The PDK used here is ASAP7 with modified .lib files: the timing, capacitance and power values were changed, while the .lef, .gds and wire RC files are unchanged. All results below are for the modified .lib, and differ from what the original PDK gives.

[src/rtl/cond_qualifier_pkg.sv]
// Shared types and constants for the condition qualifier.
package cond_qualifier_pkg;

  typedef enum logic [1:0] {
    IDLE = 2'd0,
    QUAL = 2'd1,
    REQ  = 2'd2,
    ACKD = 2'd3
  } state_t;

  localparam int unsigned OP_AND = 0;
  localparam int unsigned OP_OR  = 1;

endpackage

[src/rtl/cond_reduce.sv]
// Masked AND/OR reduction of the registered condition inputs.
module cond_reduce
  import cond_qualifier_pkg::*;
#(
  parameter int unsigned N_IN    = 4,
  parameter int unsigned OP_MODE = OP_AND
) (
  input  logic [N_IN-1:0] din_q,
  input  logic [N_IN-1:0] mask_q,
  output logic            raw
);

  generate
    if (OP_MODE == OP_OR) begin : g_or
      always_comb raw = |(din_q & ~mask_q);
    end else begin : g_and
      // Masked bits read as 1 for the AND; a fully masked vector must still yield 0.
      always_comb raw = (&(din_q | mask_q)) & ~(&mask_q);
    end
  endgenerate

endmodule

[src/rtl/cond_qualifier.sv]
// Qualifies a masked condition for STABLE_CYC cycles, then runs a req/ack handshake.
module cond_qualifier
  import cond_qualifier_pkg::*;
#(
  parameter int unsigned N_IN       = 4,
  parameter int unsigned OP_MODE    = OP_AND,
  parameter int unsigned STABLE_CYC = 2
) (
  input  logic            clk,
  input  logic            rst_n,
  input  logic            en,
  input  logic [N_IN-1:0] din,
  input  logic [N_IN-1:0] mask,
  input  logic            ack,
  output logic            dout,
  output logic            req,
  output logic            busy,
  output logic [7:0]      abort_cnt
);

  localparam int unsigned    CW   = $clog2(STABLE_CYC + 1);
  // Terminal count compared against cnt, equivalent to cnt+1 == STABLE_CYC.
  localparam logic [CW-1:0]  LAST = CW'(STABLE_CYC - 1);

  state_t          state, state_n;
  logic [CW-1:0]   cnt, cnt_n;
  logic [N_IN-1:0] din_q, mask_q;
  logic            raw;
  logic            abort_inc;

  cond_reduce #(
    .N_IN    (N_IN),
    .OP_MODE (OP_MODE)
  ) u_reduce (
    .din_q  (din_q),
    .mask_q (mask_q),
    .raw    (raw)
  );

  always_comb begin
    state_n   = state;
    cnt_n     = cnt;
    abort_inc = 1'b0;
    if (!en) begin
      state_n = IDLE;
      cnt_n   = '0;
    end else begin
      case (state)
        IDLE: begin
          if (raw) begin
            if (STABLE_CYC == 1) begin
              state_n = REQ;
              cnt_n   = '0;
            end else begin
              state_n = QUAL;
              cnt_n   = CW'(1);
            end
          end
        end
        QUAL: begin
          if (!raw) begin
            state_n   = IDLE;
            cnt_n     = '0;
            abort_inc = 1'b1;
          end else if (cnt == LAST) begin
            state_n = REQ;
            cnt_n   = '0;
          end else begin
            cnt_n = cnt + CW'(1);
          end
        end
        REQ: begin
          // An ack coinciding with a dropped condition is honoured, not counted as an abort.
          if (ack) begin
            state_n = raw ? ACKD : IDLE;
          end else if (!raw) begin
            state_n   = IDLE;
            abort_inc = 1'b1;
          end
        end
        ACKD: begin
          if (!raw) state_n = IDLE;
        end
        default: begin
          state_n = IDLE;
          cnt_n   = '0;
        end
      endcase
    end
  end

  always_ff @(posedge clk or negedge rst_n) begin
    if (!rst_n) begin
      state     <= IDLE;
      cnt       <= '0;
      din_q     <= '0;
      mask_q    <= '1;
      abort_cnt <= '0;
    end else begin
      state  <= state_n;
      cnt    <= cnt_n;
      din_q  <= din;
      mask_q <= mask;
      if (abort_inc && (abort_cnt != '1)) abort_cnt <= abort_cnt + 8'd1;
    end
  end

  always_comb begin
    dout = (state == REQ) || (state == ACKD);
    req  = (state == REQ);
    busy = (state != IDLE);
  end

endmodule

[config.mk]
export PLATFORM = asap7
export DESIGN_NAME = cond_qualifier
export DESIGN_NICKNAME = d
export VERILOG_FILES = /design/src/rtl/cond_qualifier_pkg.sv /design/src/rtl/cond_reduce.sv /design/src/rtl/cond_qualifier.sv
export SDC_FILE = /design/constraint.sdc
export NUM_CORES = 1
export LEC_CHECK = 0
export BUFFER_PORTS_ARGS = -buffer_cell BUFx2_ASAP7_75t_R
export CORE_MARGIN = 0.5
export CORE_UTILIZATION = 35
export CORNER = TC
export DETAILED_ROUTE_END_ITERATION = 6
export SLEW_MARGIN = 10
export SYNTH_ARGS = -nofsm -noshare
export SYNTH_HDL_FRONTEND = slang
export SYNTH_HIERARCHICAL = 1
export SYNTH_MINIMUM_KEEP_SIZE = 0
export SYNTH_SLANG_ARGS = --single-unit
export TC_NLDM_LIB_FILES = /design/modified/asap7sc7p5t_AO_RVT_TT_nldm_211120.lib /design/modified/asap7sc7p5t_INVBUF_RVT_TT_nldm_220122.lib /design/modified/asap7sc7p5t_OA_RVT_TT_nldm_211120.lib /design/modified/asap7sc7p5t_SIMPLE_RVT_TT_nldm_211120.lib /design/modified/asap7sc7p5t_SEQ_RVT_TT_nldm_220123.lib
[constraint.sdc]
# times in ps, capacitances in fF
create_clock -name clk -period 430 [get_ports clk]
set_clock_uncertainty 5 [all_clocks]
set_input_delay 86 -clock clk [delete_from_list [all_inputs] [get_ports clk]]
set_output_delay 86 -clock clk [all_outputs]
set_load 0.5 [all_outputs]
[asap7_excerpts/config.mk]
# Excerpt of asap7/config.mk
# A value set with ?= is a default, which the design's own settings replace.
export DONT_USE_CELLS          = *x1p*_ASAP7* *xp*_ASAP7*
export DONT_USE_CELLS          += SDF* ICG*
export IO_PLACER_H             ?= M4
export IO_PLACER_V             ?= M5
export MIN_ROUTING_LAYER       ?= M2
export MIN_CLK_ROUTING_LAYER   ?= M4
export MAX_ROUTING_LAYER       ?= M7
[asap7_excerpts/tech.lef]
# Excerpt of asap7/lef/asap7_tech_1x_201209.lef
LAYER M1
  TYPE ROUTING ;
  DIRECTION VERTICAL ;
  PITCH 0.036 ;
  WIDTH 0.018 ;
END M1
LAYER M2
  TYPE ROUTING ;
  DIRECTION HORIZONTAL ;
  WIDTH 0.018 ;
  PITCH 0.045 0.036 ;
END M2
LAYER M3
  TYPE ROUTING ;
  DIRECTION VERTICAL ;
  PITCH 0.036 ;
  WIDTH 0.018 ;
END M3
LAYER M4
  TYPE ROUTING ;
  DIRECTION HORIZONTAL ;
  PITCH 0.048 ;
  WIDTH 0.024 ;
END M4
LAYER M5
  TYPE ROUTING ;
  DIRECTION VERTICAL ;
  PITCH 0.048 ;
  WIDTH 0.024 ;
END M5
LAYER M6
  TYPE ROUTING ;
  DIRECTION HORIZONTAL ;
  PITCH 0.064 ;
  WIDTH 0.032 ;
END M6
LAYER M7
  TYPE ROUTING ;
  DIRECTION VERTICAL ;
  PITCH 0.064 ;
  WIDTH 0.032 ;
  TYPE ROUTING ;
  DIRECTION VERTICAL ;
END M7
# Excerpt of asap7/lef/asap7sc7p5t_28_R_1x_220121a.lef
SITE asap7sc7p5t
  CLASS CORE ;
  SIZE 0.054 BY 0.270 ;
END asap7sc7p5t
[asap7_excerpts/setRC.tcl]
# Excerpt of asap7/setRC.tcl
# Resistance in kohm and capacitance in fF, per um of wire. Final timing uses extracted values instead.
set_layer_rc -layer M2 -resistance 4.62311E-02 -capacitance 1.84542E-01
set_layer_rc -layer M3 -resistance 3.63251E-02 -capacitance 1.53955E-01
set_layer_rc -layer M4 -resistance 2.03083E-02 -capacitance 1.89434E-01
set_layer_rc -layer M5 -resistance 1.93005E-02 -capacitance 1.71593E-01
set_layer_rc -layer M6 -resistance 1.18619E-02 -capacitance 1.76146E-01
set_layer_rc -layer M7 -resistance 1.25311E-02 -capacitance 1.47030E-01
set_wire_rc -signal -resistance 3.23151E-02 -capacitance 1.73323E-01
set_wire_rc -clock -resistance 5.13971E-02 -capacitance 1.44549E-01
[asap7_excerpts/modified/cells.lib]
/* modified .lib (not the original values) */
/* An excerpt, not the whole library; the values are the modified ones that the flow read. It holds,
   for a selection of cell families, the type with the most total area after synthesis (run 1). It
   also covers part of the worst setup path after layout (run 1). Some of that path's arcs have
   their delay table, with only the index points near the path's slews and loads. Where several
   tables fit an arc's edges, the slowest sets its delay; tables that set no delay on this path are
   left out. The other tables are samples, cut to their first index points. Units and nominal
   conditions, the same in each file, are given once. Everything else is left out. */
/* /design/modified/asap7sc7p5t_AO_RVT_TT_nldm_211120.lib (modified) */
library (asap7sc7p5t_AO_RVT_TT_nldm_211120) {
  delay_model : table_lookup;
  capacitive_load_unit (1,ff);
  leakage_power_unit : "1pW";
  time_unit : "1ps";
  voltage_unit : "1V";
  input_threshold_pct_fall : 50;
  input_threshold_pct_rise : 50;
  nom_voltage : 0.7;
  output_threshold_pct_fall : 50;
  output_threshold_pct_rise : 50;
  slew_lower_threshold_pct_fall : 10;
  slew_lower_threshold_pct_rise : 10;
  slew_upper_threshold_pct_fall : 90;
  slew_upper_threshold_pct_rise : 90;
  lu_table_template (delay_template_7x7_x1) {
    variable_1 : input_net_transition;
    variable_2 : total_output_net_capacitance;
  }
  cell (AO21x1_ASAP7_75t_R) {
    area : 0.08748;
    leakage_power () {
      value : 114.053;
    }
    pin (Y) {
      direction : output;
      function : "(A1 * A2) + (B)";
      timing () {
        related_pin : "B";
        timing_sense : positive_unate;
        timing_type : combinational;
        when : "(!A1 * A2)";
        cell_fall (delay_template_7x7_x1) {
          index_1 ("20, 40");
          index_2 ("0.72, 1.44, 2.88");
          values ( \
            "36.6799, 41.1964, 49.052", \
            "43.1231, 47.7919, 55.7752" \
          );
        }
      }
    }
    pin (A1) {
      direction : input;
      capacitance : 0.44482;
      rise_capacitance : 0.44482;
      fall_capacitance : 0.437983;
    }
    pin (A2) {
      direction : input;
      capacitance : 0.456016;
      rise_capacitance : 0.456016;
      fall_capacitance : 0.455688;
    }
    pin (B) {
      direction : input;
      capacitance : 0.45659;
      rise_capacitance : 0.451608;
      fall_capacitance : 0.45659;
    }
  }
}
/* /design/modified/asap7sc7p5t_INVBUF_RVT_TT_nldm_220122.lib (modified) */
library (asap7sc7p5t_INVBUF_RVT_TT_nldm_211120) {
  lu_table_template (delay_template_7x7_x1) {
    variable_1 : input_net_transition;
    variable_2 : total_output_net_capacitance;
  }
  power_lut_template (power_template_7x7_x1) {
    variable_1 : input_transition_time;
    variable_2 : total_output_net_capacitance;
  }
  cell (BUFx2_ASAP7_75t_R) {
    area : 0.0729;
    leakage_power () {
      value : 195.089;
    }
    pin (Y) {
      direction : output;
      function : "A";
    }
    pin (A) {
      direction : input;
      capacitance : 0.560993;
      rise_capacitance : 0.560993;
      fall_capacitance : 0.560941;
    }
  }
  cell (BUFx6f_ASAP7_75t_R) {
    area : 0.1458;
    pin (Y) {
      direction : output;
      function : "A";
      timing () {
        related_pin : "A";
        timing_sense : positive_unate;
        timing_type : combinational;
        cell_fall (delay_template_7x7_x1) {
          index_1 ("10, 20, 40");
          index_2 ("5.76, 11.52, 23.04");
          values ( \
            "21.3317, 25.3629, 32.5549", \
            "25.1224, 29.154, 36.3289", \
            "31.6745, 35.8461, 43.0798" \
          );
        }
      }
    }
    pin (A) {
      direction : input;
      capacitance : 1.26301;
      rise_capacitance : 1.26177;
      fall_capacitance : 1.26301;
    }
  }
  cell (INVx1_ASAP7_75t_R) {
    area : 0.04374;
    leakage_power () {
      value : 40.927;
    }
    pin (Y) {
      direction : output;
      function : "!A";
      timing () {
        related_pin : "A";
        timing_sense : negative_unate;
        timing_type : combinational;
        cell_rise (delay_template_7x7_x1) {
          index_1 ("10, 20, 40");
          index_2 ("0.72, 1.44, 2.88");
          values ( \
            "11.3092, 15.1007, 22.5068", \
            "15.0712, 19.8492, 27.514", \
            "20.3969, 26.9082, 36.7069" \
          );
        }
      }
      internal_power () {
        related_pin : "A";
        rise_power (power_template_7x7_x1) {
          index_1 ("5, 10, 20");
          index_2 ("0.72, 1.44, 2.88");
          values ( \
            "0.228563, 0.234543, 0.238583", \
            "0.218526, 0.224167, 0.225895", \
            "0.215006, 0.218573, 0.225662" \
          );
        }
      }
    }
    pin (A) {
      direction : input;
      capacitance : 0.657124;
      rise_capacitance : 0.657124;
      fall_capacitance : 0.656826;
    }
  }
}
/* /design/modified/asap7sc7p5t_OA_RVT_TT_nldm_211120.lib (modified) */
library (asap7sc7p5t_OA_RVT_TT_nldm_211120) {
  lu_table_template (delay_template_7x7_x1) {
    variable_1 : input_net_transition;
    variable_2 : total_output_net_capacitance;
  }
  cell (OA21x2_ASAP7_75t_R) {
    area : 0.10206;
    leakage_power () {
      value : 243.616;
    }
    pin (Y) {
      direction : output;
      function : "(A1 * B) + (A2 * B)";
    }
    pin (A1) {
      direction : input;
      capacitance : 0.460388;
      rise_capacitance : 0.45413;
      fall_capacitance : 0.460388;
    }
    pin (A2) {
      direction : input;
      capacitance : 0.48546;
      rise_capacitance : 0.484657;
      fall_capacitance : 0.48546;
    }
    pin (B) {
      direction : input;
      capacitance : 0.475303;
      rise_capacitance : 0.475303;
      fall_capacitance : 0.469042;
    }
  }
  cell (OAI21x1_ASAP7_75t_R) {
    area : 0.11664;
    pin (Y) {
      direction : output;
      function : "(!A1 * !A2) + (!B)";
      timing () {
        related_pin : "A2";
        timing_sense : negative_unate;
        timing_type : combinational;
        cell_rise (delay_template_7x7_x1) {
          index_1 ("20, 40");
          index_2 ("0.72, 1.44, 2.88");
          values ( \
            "27.0424, 32.8686, 43.6552", \
            "33.9424, 40.8967, 53.3049" \
          );
        }
      }
    }
    pin (A1) {
      direction : input;
      capacitance : 0.923292;
      rise_capacitance : 0.923292;
      fall_capacitance : 0.910552;
    }
    pin (A2) {
      direction : input;
      capacitance : 0.790573;
      rise_capacitance : 0.790573;
      fall_capacitance : 0.79051;
    }
    pin (B) {
      direction : input;
      capacitance : 1.03807;
      rise_capacitance : 1.0363;
      fall_capacitance : 1.03807;
    }
  }
}
/* /design/modified/asap7sc7p5t_SIMPLE_RVT_TT_nldm_211120.lib (modified) */
library (asap7sc7p5t_SIMPLE_RVT_TT_nldm_211120) {
  lu_table_template (delay_template_7x7_x1) {
    variable_1 : input_net_transition;
    variable_2 : total_output_net_capacitance;
  }
  power_lut_template (power_template_7x7_x1) {
    variable_1 : input_transition_time;
    variable_2 : total_output_net_capacitance;
  }
  cell (AND3x1_ASAP7_75t_R) {
    area : 0.08748;
    leakage_power () {
      value : 118.897;
    }
    pin (Y) {
      direction : output;
      function : "(A * B * C)";
    }
    pin (A) {
      direction : input;
      capacitance : 0.701808;
      rise_capacitance : 0.701031;
      fall_capacitance : 0.701808;
    }
    pin (B) {
      direction : input;
      capacitance : 0.658088;
      rise_capacitance : 0.658088;
      fall_capacitance : 0.64391;
    }
    pin (C) {
      direction : input;
      capacitance : 0.657225;
      rise_capacitance : 0.657225;
      fall_capacitance : 0.64174;
    }
  }
  cell (AND4x2_ASAP7_75t_R) {
    area : 0.11664;
    pin (Y) {
      direction : output;
      function : "(A * B * C * D)";
      timing () {
        related_pin : "D";
        timing_sense : positive_unate;
        timing_type : combinational;
        cell_rise (delay_template_7x7_x1) {
          index_1 ("10, 20, 40");
          index_2 ("1.44, 2.88, 5.76");
          values ( \
            "61.8195, 69.7645, 82.6436", \
            "64.473, 72.4354, 85.3208", \
            "69.0871, 77.0527, 89.9311" \
          );
        }
      }
    }
    pin (A) {
      direction : input;
      capacitance : 0.706981;
      rise_capacitance : 0.705829;
      fall_capacitance : 0.706981;
    }
    pin (B) {
      direction : input;
      capacitance : 0.655874;
      rise_capacitance : 0.655874;
      fall_capacitance : 0.642864;
    }
    pin (C) {
      direction : input;
      capacitance : 0.652933;
      rise_capacitance : 0.652933;
      fall_capacitance : 0.638356;
    }
    pin (D) {
      direction : input;
      capacitance : 0.673321;
      rise_capacitance : 0.673321;
      fall_capacitance : 0.658222;
    }
  }
  cell (NAND2x1_ASAP7_75t_R) {
    area : 0.08748;
    leakage_power () {
      value : 101.271;
    }
    pin (Y) {
      direction : output;
      function : "(!A) + (!B)";
      timing () {
        related_pin : "A";
        timing_sense : negative_unate;
        timing_type : combinational;
        cell_fall (delay_template_7x7_x1) {
          index_1 ("5, 10, 20");
          index_2 ("0.72, 1.44");
          values ( \
            "15.5579, 19.938", \
            "18.3296, 22.7564", \
            "22.1243, 27.3331" \
          );
        }
      }
      internal_power () {
        related_pin : "B";
        rise_power (power_template_7x7_x1) {
          index_1 ("5, 10, 20");
          index_2 ("0.72, 1.44");
          values ( \
            "0.327683, 0.340718", \
            "0.314791, 0.325004", \
            "0.302038, 0.309809" \
          );
        }
      }
    }
    pin (A) {
      direction : input;
      capacitance : 0.802048;
      rise_capacitance : 0.802048;
      fall_capacitance : 0.772717;
    }
    pin (B) {
      direction : input;
      capacitance : 0.802168;
      rise_capacitance : 0.800963;
      fall_capacitance : 0.802168;
    }
  }
  cell (NOR3x1_ASAP7_75t_R) {
    area : 0.16038;
    leakage_power () {
      value : 123.666;
    }
    pin (Y) {
      direction : output;
      function : "(!A * !B * !C)";
      timing () {
        related_pin : "C";
        timing_sense : negative_unate;
        timing_type : combinational;
        cell_fall (delay_template_7x7_x1) {
          index_1 ("20, 40, 80");
          index_2 ("0.72, 1.44, 2.88");
          values ( \
            "19.0541, 22.0103, 27.576", \
            "25.6837, 29.3124, 35.6487", \
            "35.0124, 39.9612, 48.2351" \
          );
        }
      }
    }
    pin (A) {
      direction : input;
      capacitance : 1.4869;
      rise_capacitance : 1.4869;
      fall_capacitance : 1.48342;
    }
    pin (B) {
      direction : input;
      capacitance : 1.44438;
      rise_capacitance : 1.38648;
      fall_capacitance : 1.44438;
    }
    pin (C) {
      direction : input;
      capacitance : 1.39578;
      rise_capacitance : 1.33176;
      fall_capacitance : 1.39578;
    }
  }
  cell (OR3x1_ASAP7_75t_R) {
    area : 0.08748;
    leakage_power () {
      value : 85.9443;
    }
    pin (Y) {
      direction : output;
      function : "(A) + (B) + (C)";
      timing () {
        related_pin : "C";
        timing_sense : positive_unate;
        timing_type : combinational;
        cell_fall (delay_template_7x7_x1) {
          index_1 ("10, 20");
          index_2 ("0.72, 1.44, 2.88");
          values ( \
            "49.4258, 55.5404, 65.6557", \
            "52.9763, 59.0823, 69.1558" \
          );
        }
      }
    }
    pin (A) {
      direction : input;
      capacitance : 0.508698;
      rise_capacitance : 0.508698;
      fall_capacitance : 0.506894;
    }
    pin (B) {
      direction : input;
      capacitance : 0.475633;
      rise_capacitance : 0.465899;
      fall_capacitance : 0.475633;
    }
    pin (C) {
      direction : input;
      capacitance : 0.475879;
      rise_capacitance : 0.465237;
      fall_capacitance : 0.475879;
    }
  }
  cell (TIEHIx1_ASAP7_75t_R) {
    area : 0.04374;
    leakage_power () {
      value : 0.719003;
    }
    pin (H) {
      direction : output;
      function : "1";
    }
  }
  cell (XNOR2x2_ASAP7_75t_R) {
    area : 0.16038;
    leakage_power () {
      value : 179.768;
    }
    pin (Y) {
      direction : output;
      function : "(A * B) + (!A * !B)";
      timing () {
        related_pin : "A";
        timing_sense : positive_unate;
        timing_type : combinational;
        when : "B";
        cell_rise (delay_template_7x7_x1) {
          index_1 ("5, 10, 20");
          index_2 ("1.44, 2.88");
          values ( \
            "25.9192, 30.2934", \
            "27.2858, 31.6594", \
            "29.9467, 34.3058" \
          );
        }
      }
    }
    pin (A) {
      direction : input;
      capacitance : 1.01156;
      rise_capacitance : 1.00713;
      fall_capacitance : 1.01156;
    }
    pin (B) {
      direction : input;
      capacitance : 0.977962;
      rise_capacitance : 0.977962;
      fall_capacitance : 0.869201;
    }
  }
}
/* /design/modified/asap7sc7p5t_SEQ_RVT_TT_nldm_220123.lib (modified) */
library (asap7sc7p5t_SEQ_RVT_TT_nldm_220123) {
  lu_table_template (delay_template_7x7) {
    variable_1 : input_net_transition;
    variable_2 : total_output_net_capacitance;
  }
  power_lut_template (passive_power_template_7x1) {
    variable_1 : input_transition_time;
  }
  cell (DFFASRHQNx1_ASAP7_75t_R) {
    area : 0.37908;
    leakage_power () {
      value : 227.958;
    }
    pin (QN) {
      direction : output;
      function : "IQN";
      timing () {
        related_pin : "CLK";
        timing_sense : non_unate;
        timing_type : rising_edge;
        cell_fall (delay_template_7x7) {
          index_1 ("20, 40");
          index_2 ("0.72, 1.44");
          values ( \
            "61.4022, 67.6421", \
            "67.4562, 73.7036" \
          );
        }
      }
    }
    pin (CLK) {
      direction : input;
      capacitance : 0.499931;
      rise_capacitance : 0.499931;
      fall_capacitance : 0.497984;
      internal_power () {
        when : "(!D * !RESETN * !SETN * !QN)";
        rise_power (passive_power_template_7x1) {
          index_1 ("5, 10");
          values ( \
            "0.37916, 0.375033" \
          );
        }
      }
    }
    pin (D) {
      direction : input;
      capacitance : 0.606613;
      rise_capacitance : 0.606613;
      fall_capacitance : 0.603455;
    }
    pin (RESETN) {
      direction : input;
      capacitance : 0.798973;
      rise_capacitance : 0.798973;
      fall_capacitance : 0.79631;
    }
    pin (SETN) {
      direction : input;
      capacitance : 1.16581;
      rise_capacitance : 1.16342;
      fall_capacitance : 1.16581;
    }
    ff (IQN,IQNN) {
      clear : "!SETN";
      clocked_on : "CLK";
      next_state : "!D";
      preset : "!RESETN";
    }
  }
}
(results with the modified .lib)
-- Use of the excerpt's cells after synthesis (run 1)
- cells by type (cell type ; number ; total area (um^2)):
    DFFASRHQNx1 ; 20 ; 7.582
    INVx1 ; 22 ; 0.962
    NAND2x1 ; 5 ; 0.437
    OA21x2 ; 4 ; 0.408
    AO21x1 ; 4 ; 0.350
    OR3x1 ; 4 ; 0.350
    NOR3x1 ; 2 ; 0.321
    XNOR2x2 ; 2 ; 0.321
    AND3x1 ; 3 ; 0.262
    OAI21x1 ; 2 ; 0.233
    BUFx2 ; 2 ; 0.146
    AND4x2 ; 1 ; 0.117
    TIEHIx1 ; 1 ; 0.044
    other types (13) ; 18 ; 2.056
    total ; 90 ; 13.589

-- Slew, load and delay along the final worst setup path (run 1)
With extracted wires. A load is pins plus wire; the timer also models wire resistance, so a delay can differ from the table's value at that load.
- path kind: register to register
- clock arrival at the launching flip-flop: 49.2 ps
- arc by arc (cell type ; pins ; transitions ; input wire delay (ps) ; input slew (ps) ; fanout ; load (fF) ; cell delay (ps) ; arrival at the output (ps)):
    DFFASRHQNx1 ; CLK to QN ; rise to fall ; 0.0 ; 34.9 ; 1 ; 0.76 ; 66.3 ; 115.4
    INVx1 ; A to Y ; fall to rise ; 0.1 ; 22.6 ; 2 ; 1.67 ; 22.0 ; 137.5
    AND4x2 ; D to Y ; rise to rise ; 0.1 ; 26.5 ; 1 ; 1.40 ; 65.7 ; 203.3
    NOR3x1 ; C to Y ; rise to fall ; 0.1 ; 27.5 ; 2 ; 1.43 ; 24.7 ; 228.1
    INVx1 ; A to Y ; fall to rise ; 0.1 ; 27.9 ; 1 ; 0.81 ; 17.9 ; 246.0
    NAND2x1 ; A to Y ; rise to fall ; 0.0 ; 19.4 ; 1 ; 0.57 ; 20.8 ; 266.8
    AO21x1 ; B to Y ; fall to fall ; 0.1 ; 22.6 ; 2 ; 2.01 ; 45.0 ; 311.9
    BUFx6f ; A to Y ; fall to fall ; 0.2 ; 28.6 ; 9 ; 8.21 ; 29.2 ; 341.3
    OR3x1 ; C to Y ; fall to fall ; 1.0 ; 16.7 ; 2 ; 1.74 ; 60.0 ; 402.2
    OAI21x1 ; A2 to Y ; fall to rise ; 0.1 ; 33.7 ; 1 ; 0.70 ; 31.6 ; 433.9
- arrival time: 434.0 ps
- data required time: 453.5 ps
- slack: 19.6 ps

(results with the modified .lib)
==> results of run 1 <==
==> power by group <==
group | leakage (uW) | switching, uW | internal, uW
combinational | 0.00901 | 19.3 | 40.8
clock | 0.000293 | 16.2 | 13.5
sequential | 0.00273 | 9.83 | 81.1
total | 0.0120 | 45.3 | 135
==> routing by layer <==
metal | wire length (um) | GRT usage | vias up
M1 | - | - | 353
M2 | 76 | 0.119 | 460
M3 | 90 | 0.102 | 53
M4 | 21 | 0.0255 | 13
M5 | 6 | 0.0253 | 0
M6 | 0 | 0 | 0
M7 | 0 | 0 | -
==> worst max-delay path, stage by stage, from the launching register on <==
cell and delay, ps:
DFFASRHQNx1 66, INVx1 22, AND4x2 66, NOR3x1 25, INVx1 18, NAND2x1 21
AO21x1 45, BUFx6f 29, OR3x1 60, OAI21x1 32
==> path summary, 6_finish.rpt <==
kind,cells past startpoint,endpoint,start,slack (ps)
worst max-delay path,9,abort_cnt[7],mask_q[1],20
worst min-delay path,1,mask_q[0],mask[0],25
worst max register to register,9,abort_cnt[7],mask_q[1],20
worst min register to register,1,abort_cnt[3],abort_cnt[3],69
max in group asynchronous,1,mask_q[2],rst_n,324
min in group asynchronous,1,abort_cnt[6],rst_n,39
==> cell usage in the layout (no fill, tap or decap), drive strengths merged <==
master | Yosys | final
BUF | 2 | 28
INV | 22 | 22
DFFASRHQN | 20 | 20
TIEHI | 1 | 20
NAND2 | 5 | 5
OR3 | 5 | 5
OA21 | 4 | 4
AO21 | 4 | 4
AND3 | 3 | 3
NOR2 | 3 | 3
OR2 | 3 | 3
AND2 | 2 | 2
XNOR2 | 2 | 2
NOR3 | 2 | 2
AOI21 | 2 | 2
OAI21 | 2 | 2
OAI22 | 2 | 2
OR4 | 2 | 2
AND4 | 2 | 2
AOI211 | 1 | 1
OA211 | 1 | 1
==> sequential cells by signal, indices dropped and copies added (netlist names) <==
name       flops
cnt            2
state          2
mask_q         4
abort_cnt      8
din_q          4
==> per-stage QoR <==
stage | total power, uW | hold slack (ps) | cell area [um^2] | util
after floorplan | 128 | 52.5 | 14.4 | -
after global placement | 153 | 70.8 | 17.5 | 0.478
after detailed placement | 154 | 71.3 | 17.5 | 0.478
after CTS | 182 | 23.4 | 17.7 | 0.484
after global routing | 187 | 20.5 | 17.7 | 0.484
final | 181 | 25.4 | 17.7 | 0.484
==> cell type report <==
| class | instances | share of cell area |
|---|---|---|
| Clock buffer | 3 | 0.0124 |
| Sequential cell | 20 | 0.428 |
| Timing Repair Buffer | 25 | 0.109 |
| Tie cell | 20 | 0.0494 |
| Multi-Input combinational cell | 45 | 0.274 |
| Tap cell | 44 | 0.0725 |
| Inverter | 22 | 0.0544 |
==> logic make-up (layout without fill, tap and decap cells) <==
family / Yosys count / count (layout) / synth area share
other cells: 1 / 20 / 0.00322
compound gates: 16 / 16 / 0.133
buf+inv: 24 / 50 / 0.0815
flops: 20 / 20 / 0.558
simple gates: 27 / 27 / 0.201
xor+xnor: 2 / 2 / 0.0236
==> results.json, run 1 <==
{
  "ant_nets": 0,
  "wl_per_cell_um": 1.08,
  "setup_ws_ps": 19.6,
  "syn_area_um2": 13.6,
  "syn_area_per_cell_um2": 0.151,
  "end_kind": "flip-flop",
  "num_vias": 879,
  "status": "finished, final reports clean",
  "tightest_slew_ps": 105,
  "synth_commonest_cells": "INVx1 (22), DFFASRHQNx1 (20), NAND2x1 (5)",
  "start_util": 0.372,
  "grt_max_degree": 21,
  "final-setup-viol-count": 0,
  "tns_ps": 0,
  "port_buffers": 22,
  "p_leak_uw": 0.0120,
  "grt_pass1_vias": 885,
  "multi_input_area_um2": 4.86,
  "n_fill_cell": 193,
  "clkTransAtPathRegs_ps": 35,
  "period_minus_slack_ps": 410,
  "dr.first_iter.drc_count": 9,
  "rows": 22,
  "hpwl_um": 157,
  "cts_hold_buf": 0,
  "crit_type": "reg2reg",
  "ys.flop_type": "DFFASRHQNx1",
  "ios": 23,
  "grt_pass1_wl_um": 353,
  "cp-start-kind": "flip-flop",
  "cp_max_fo": 9,
  "cts_max_level": 1,
  "drive_gt1_frac": 0.319,
  "finalWeightedCongestion": 0.476,
  "yosys_warnings": 33,
  "seqCellArea_um2": 7.58,
  "die_h_um": 7.23,
  "async_flop_share": 1.00,
  "diodes": 0,
  "drc": 0,
  "die-area_um2": 52.3,
  "layout.nets": 149,
  "crit_arrival_ps": 434,
  "yosysMostFrequentCell": "INVx1",
  "area_growth_pct": 30.3,
  "core_region_area_um2": 36.6,
  "dp_slack_ps": 23.7,
  "cts_tree": "built",
  "maxSlewHeadroom": 0.672,
  "maxSlewViolCount": 0,
  "vdd_drop_max_mv": 2.43,
  "clock_path_buffers": 2,
  "overflow": 0,
  "drt-total-wl_um": 194,
  "period_share": 0.955,
  "post_cts_resized": 0,
  "cts.sinks": 20,
  "dp_cells": 176,
  "hold_viol": 0,
  "maxCapViolCount": 0,
  "clock_latency_ps": 49,
  "dr.pass1.iters": 2,
  "cp.required_ps": 454,
  "synth_seq_cells": 20,
  "cts_buffers": 3,
  "synth_top_area_frac": 0.558,
  "fp.dieW_um": 7.23,
  "hold_class": "in2reg",
  "fmax_mhz": 2440,
  "ys_top_cells_by_area": "DFFASRHQNx1 (56%), INVx1 (7.1%), NAND2x1 (3.2%), OA21x2 (3.0%), AO21x1 (2.6%)",
  "clockRootBuffer": "BUFx2",
  "syn_inst": 90,
  "seq_area_frac_synth": 0.558,
  "synth_cell_type_count": 26,
  "viasPerCell": 4.91,
  "rsz0062_at_grt": "false",
  "fin_cells": 179,
  "yosysTopAreaCell": "DFFASRHQNx1",
  "grt_use_total": 0.0548,
  "power_density_mw_per_mm2": 10200,
  "post-cts-setup-buffer-count": 0
}
Power figures use the tool's default switching activity.
==> inputs of run 2 (changes only) <==
- CORE_UTILIZATION: 35 -> 45
- PLACE_DENSITY: unset -> 0.72
- SETUP_SLACK_MARGIN: unset -> 10.0
(results with the modified .lib)
==> results.json, run 2 (same netlist as run 1, synthesis figures left out) <==
{
  "place_area_um2": 17.4,
  "layout.nets": 152,
  "maxCapViolCount": 0,
  "status": "finished, final reports clean",
  "rows": 20,
  "clkTransAtPathRegs_ps": 38,
  "fp.dieW_um": 6.50,
  "clockRootBuffer": "BUFx2",
  "power_density_mw_per_mm2": 10600,
  "drc": 0,
  "crit_arrival_ps": 438,
  "die-area_um2": 42.2,
  "maxSlewHeadroom": 0.665,
  "wl_per_cell_um": 1.10,
  "grt_pass1_vias": 883,
  "cp.required_ps": 455,
  "hp-start": "mask[1]",
  "utilization": 0.611,
  "vdd_drop_max_mv": 7.70,
  "tns_ps": 0,
  "cts_tree": "built",
  "rsz0062_at_grt": "true",
  "num_vias": 916,
  "hold_slack_ps": 23.2,
  "grt_pass1_wl_um": 344,
  "hold_depth": 1,
  "largest_reg_flops": 8,
  "die_h_um": 6.50,
  "cp_max_fo": 4,
  "drt-total-wl_um": 197,
  "hpwl_um": 154,
  "cts_buffers": 3,
  "start_util": 0.461,
  "tightest_slew_ps": 107,
  "crit_type": "reg2reg",
  "cts.sinks": 20,
  "cp-start-kind": "flip-flop",
  "layout_common_cells": "BUFx2 (25), INVx1 (20), DFFASRHQNx1 (20), TIEHIx1 (20)",
  "viasPerCell": 5.12,
  "end_kind": "flip-flop",
  "ant_nets": 0,
  "reg2regPathDepth": 9,
  "final_common_cell": "BUFx2",
  "top_regs": "abort_cnt x8, din_q x4, mask_q x4",
  "core_region_area_um2": 29.5,
  "top_register": "abort_cnt",
  "port_buffers": 22,
  "r2r_setup_slack_ps": 16,
  "overflow": 0,
  "grt_use_total": 0.0645,
  "clock_path_buffers": 2,
  "hold_class": "in2reg",
  "finalWeightedCongestion": 0.474,
  "maxSlewViolCount": 0,
  "p_leak_uw": 0.0129,
  "period_share": 0.962,
  "fmax_mhz": 2420,
  "cts_max_level": 1,
  "rr_startpoint": "mask_q[1]",
  "holdPathEnd": "mask_q[1]",
  "drive_gt1_frac": 0.360,
  "clock_latency_ps": 51,
  "diodes": 0,
  "finish.instance_area_um2": 18.0,
  "period_minus_slack_ps": 414,
  "dr.pass1.iters": 2,
  "final-setup-viol-count": 0,
  "grt_max_degree": 21,
  "dr.first_iter.drc_count": 8,
  "hold_viol": 0,
  "rr_endpoint": "abort_cnt[7]",
  "ios": 23,
  "area_growth_pct": 32.5
}
run 2: layer usage:
layer	GRT usage	up-vias	wire, um
M7	0	-	0
M6	0	0	0
M5	0.0216	0	3
M4	0.0241	12	18
M3	0.133	50	103
M2	0.139	494	71
M1	-	360	-
run 2: power breakdown:
| group | switching (uW) | internal, uW |
|---|---|---|
| logic | 19.4 | 42.0 |
| clock network | 17.5 | 21.2 |
| registers | 9.92 | 81.0 |
run 2: worst max-delay path: stages, from the launching register on:
cell and delay [ps]:
DFFASRHQNx1 66, INVx1 22, AND4x2 65, NOR3x1 24, INVx1 18, NAND2x1 21
AO21x2 50, BUFx3 28, OR3x1 59, OAI21x1 32
run 2: final cells by class:
type / instances / area, um^2
Tap cell: 40 / 1.17
Multi-Input combinational cell: 45 / 4.87
Timing Repair Buffer: 28 / 2.19
Tie cell: 20 / 0.875
Sequential cell: 20 / 7.58
Inverter: 22 / 0.991
Clock buffer: 4 / 0.335
Fill cell: 177 / 11.4
run 2: repair_timing:
action,4_1_cts,5_1_grt
hold buffers,0,0
resized for setup,0,4
pin swaps,1,0
endpoints found under the setup margin,1,4
setup buffers,0,2
run 2: worst max path at each step:
stage	start	to	slack [ps]	cells past startpoint
2_1_floorplan	mask_q[0]	abort_cnt[5]	8	9
3_3_place_gp	mask_q[0]	abort_cnt[7]	24	9
3_5_place_dp	mask_q[0]	abort_cnt[7]	19	9
4_1_cts	mask_q[0]	abort_cnt[6]	13	9
5_1_grt	mask_q[1]	abort_cnt[7]	6	9
6_report	mask_q[1]	abort_cnt[7]	16	9
run 2: metrics by stage:
step / std cells / setup WS (ps) / power, uW
final: 179 / 16.3 / 191
after floorplan: 109 / 8.09 / 128
after detailed placement: 173 / 18.9 / 154
after CTS: 177 / 12.9 / 191
after global routing: 179 / 5.92 / 197
after global placement: 173 / 24.3 / 153
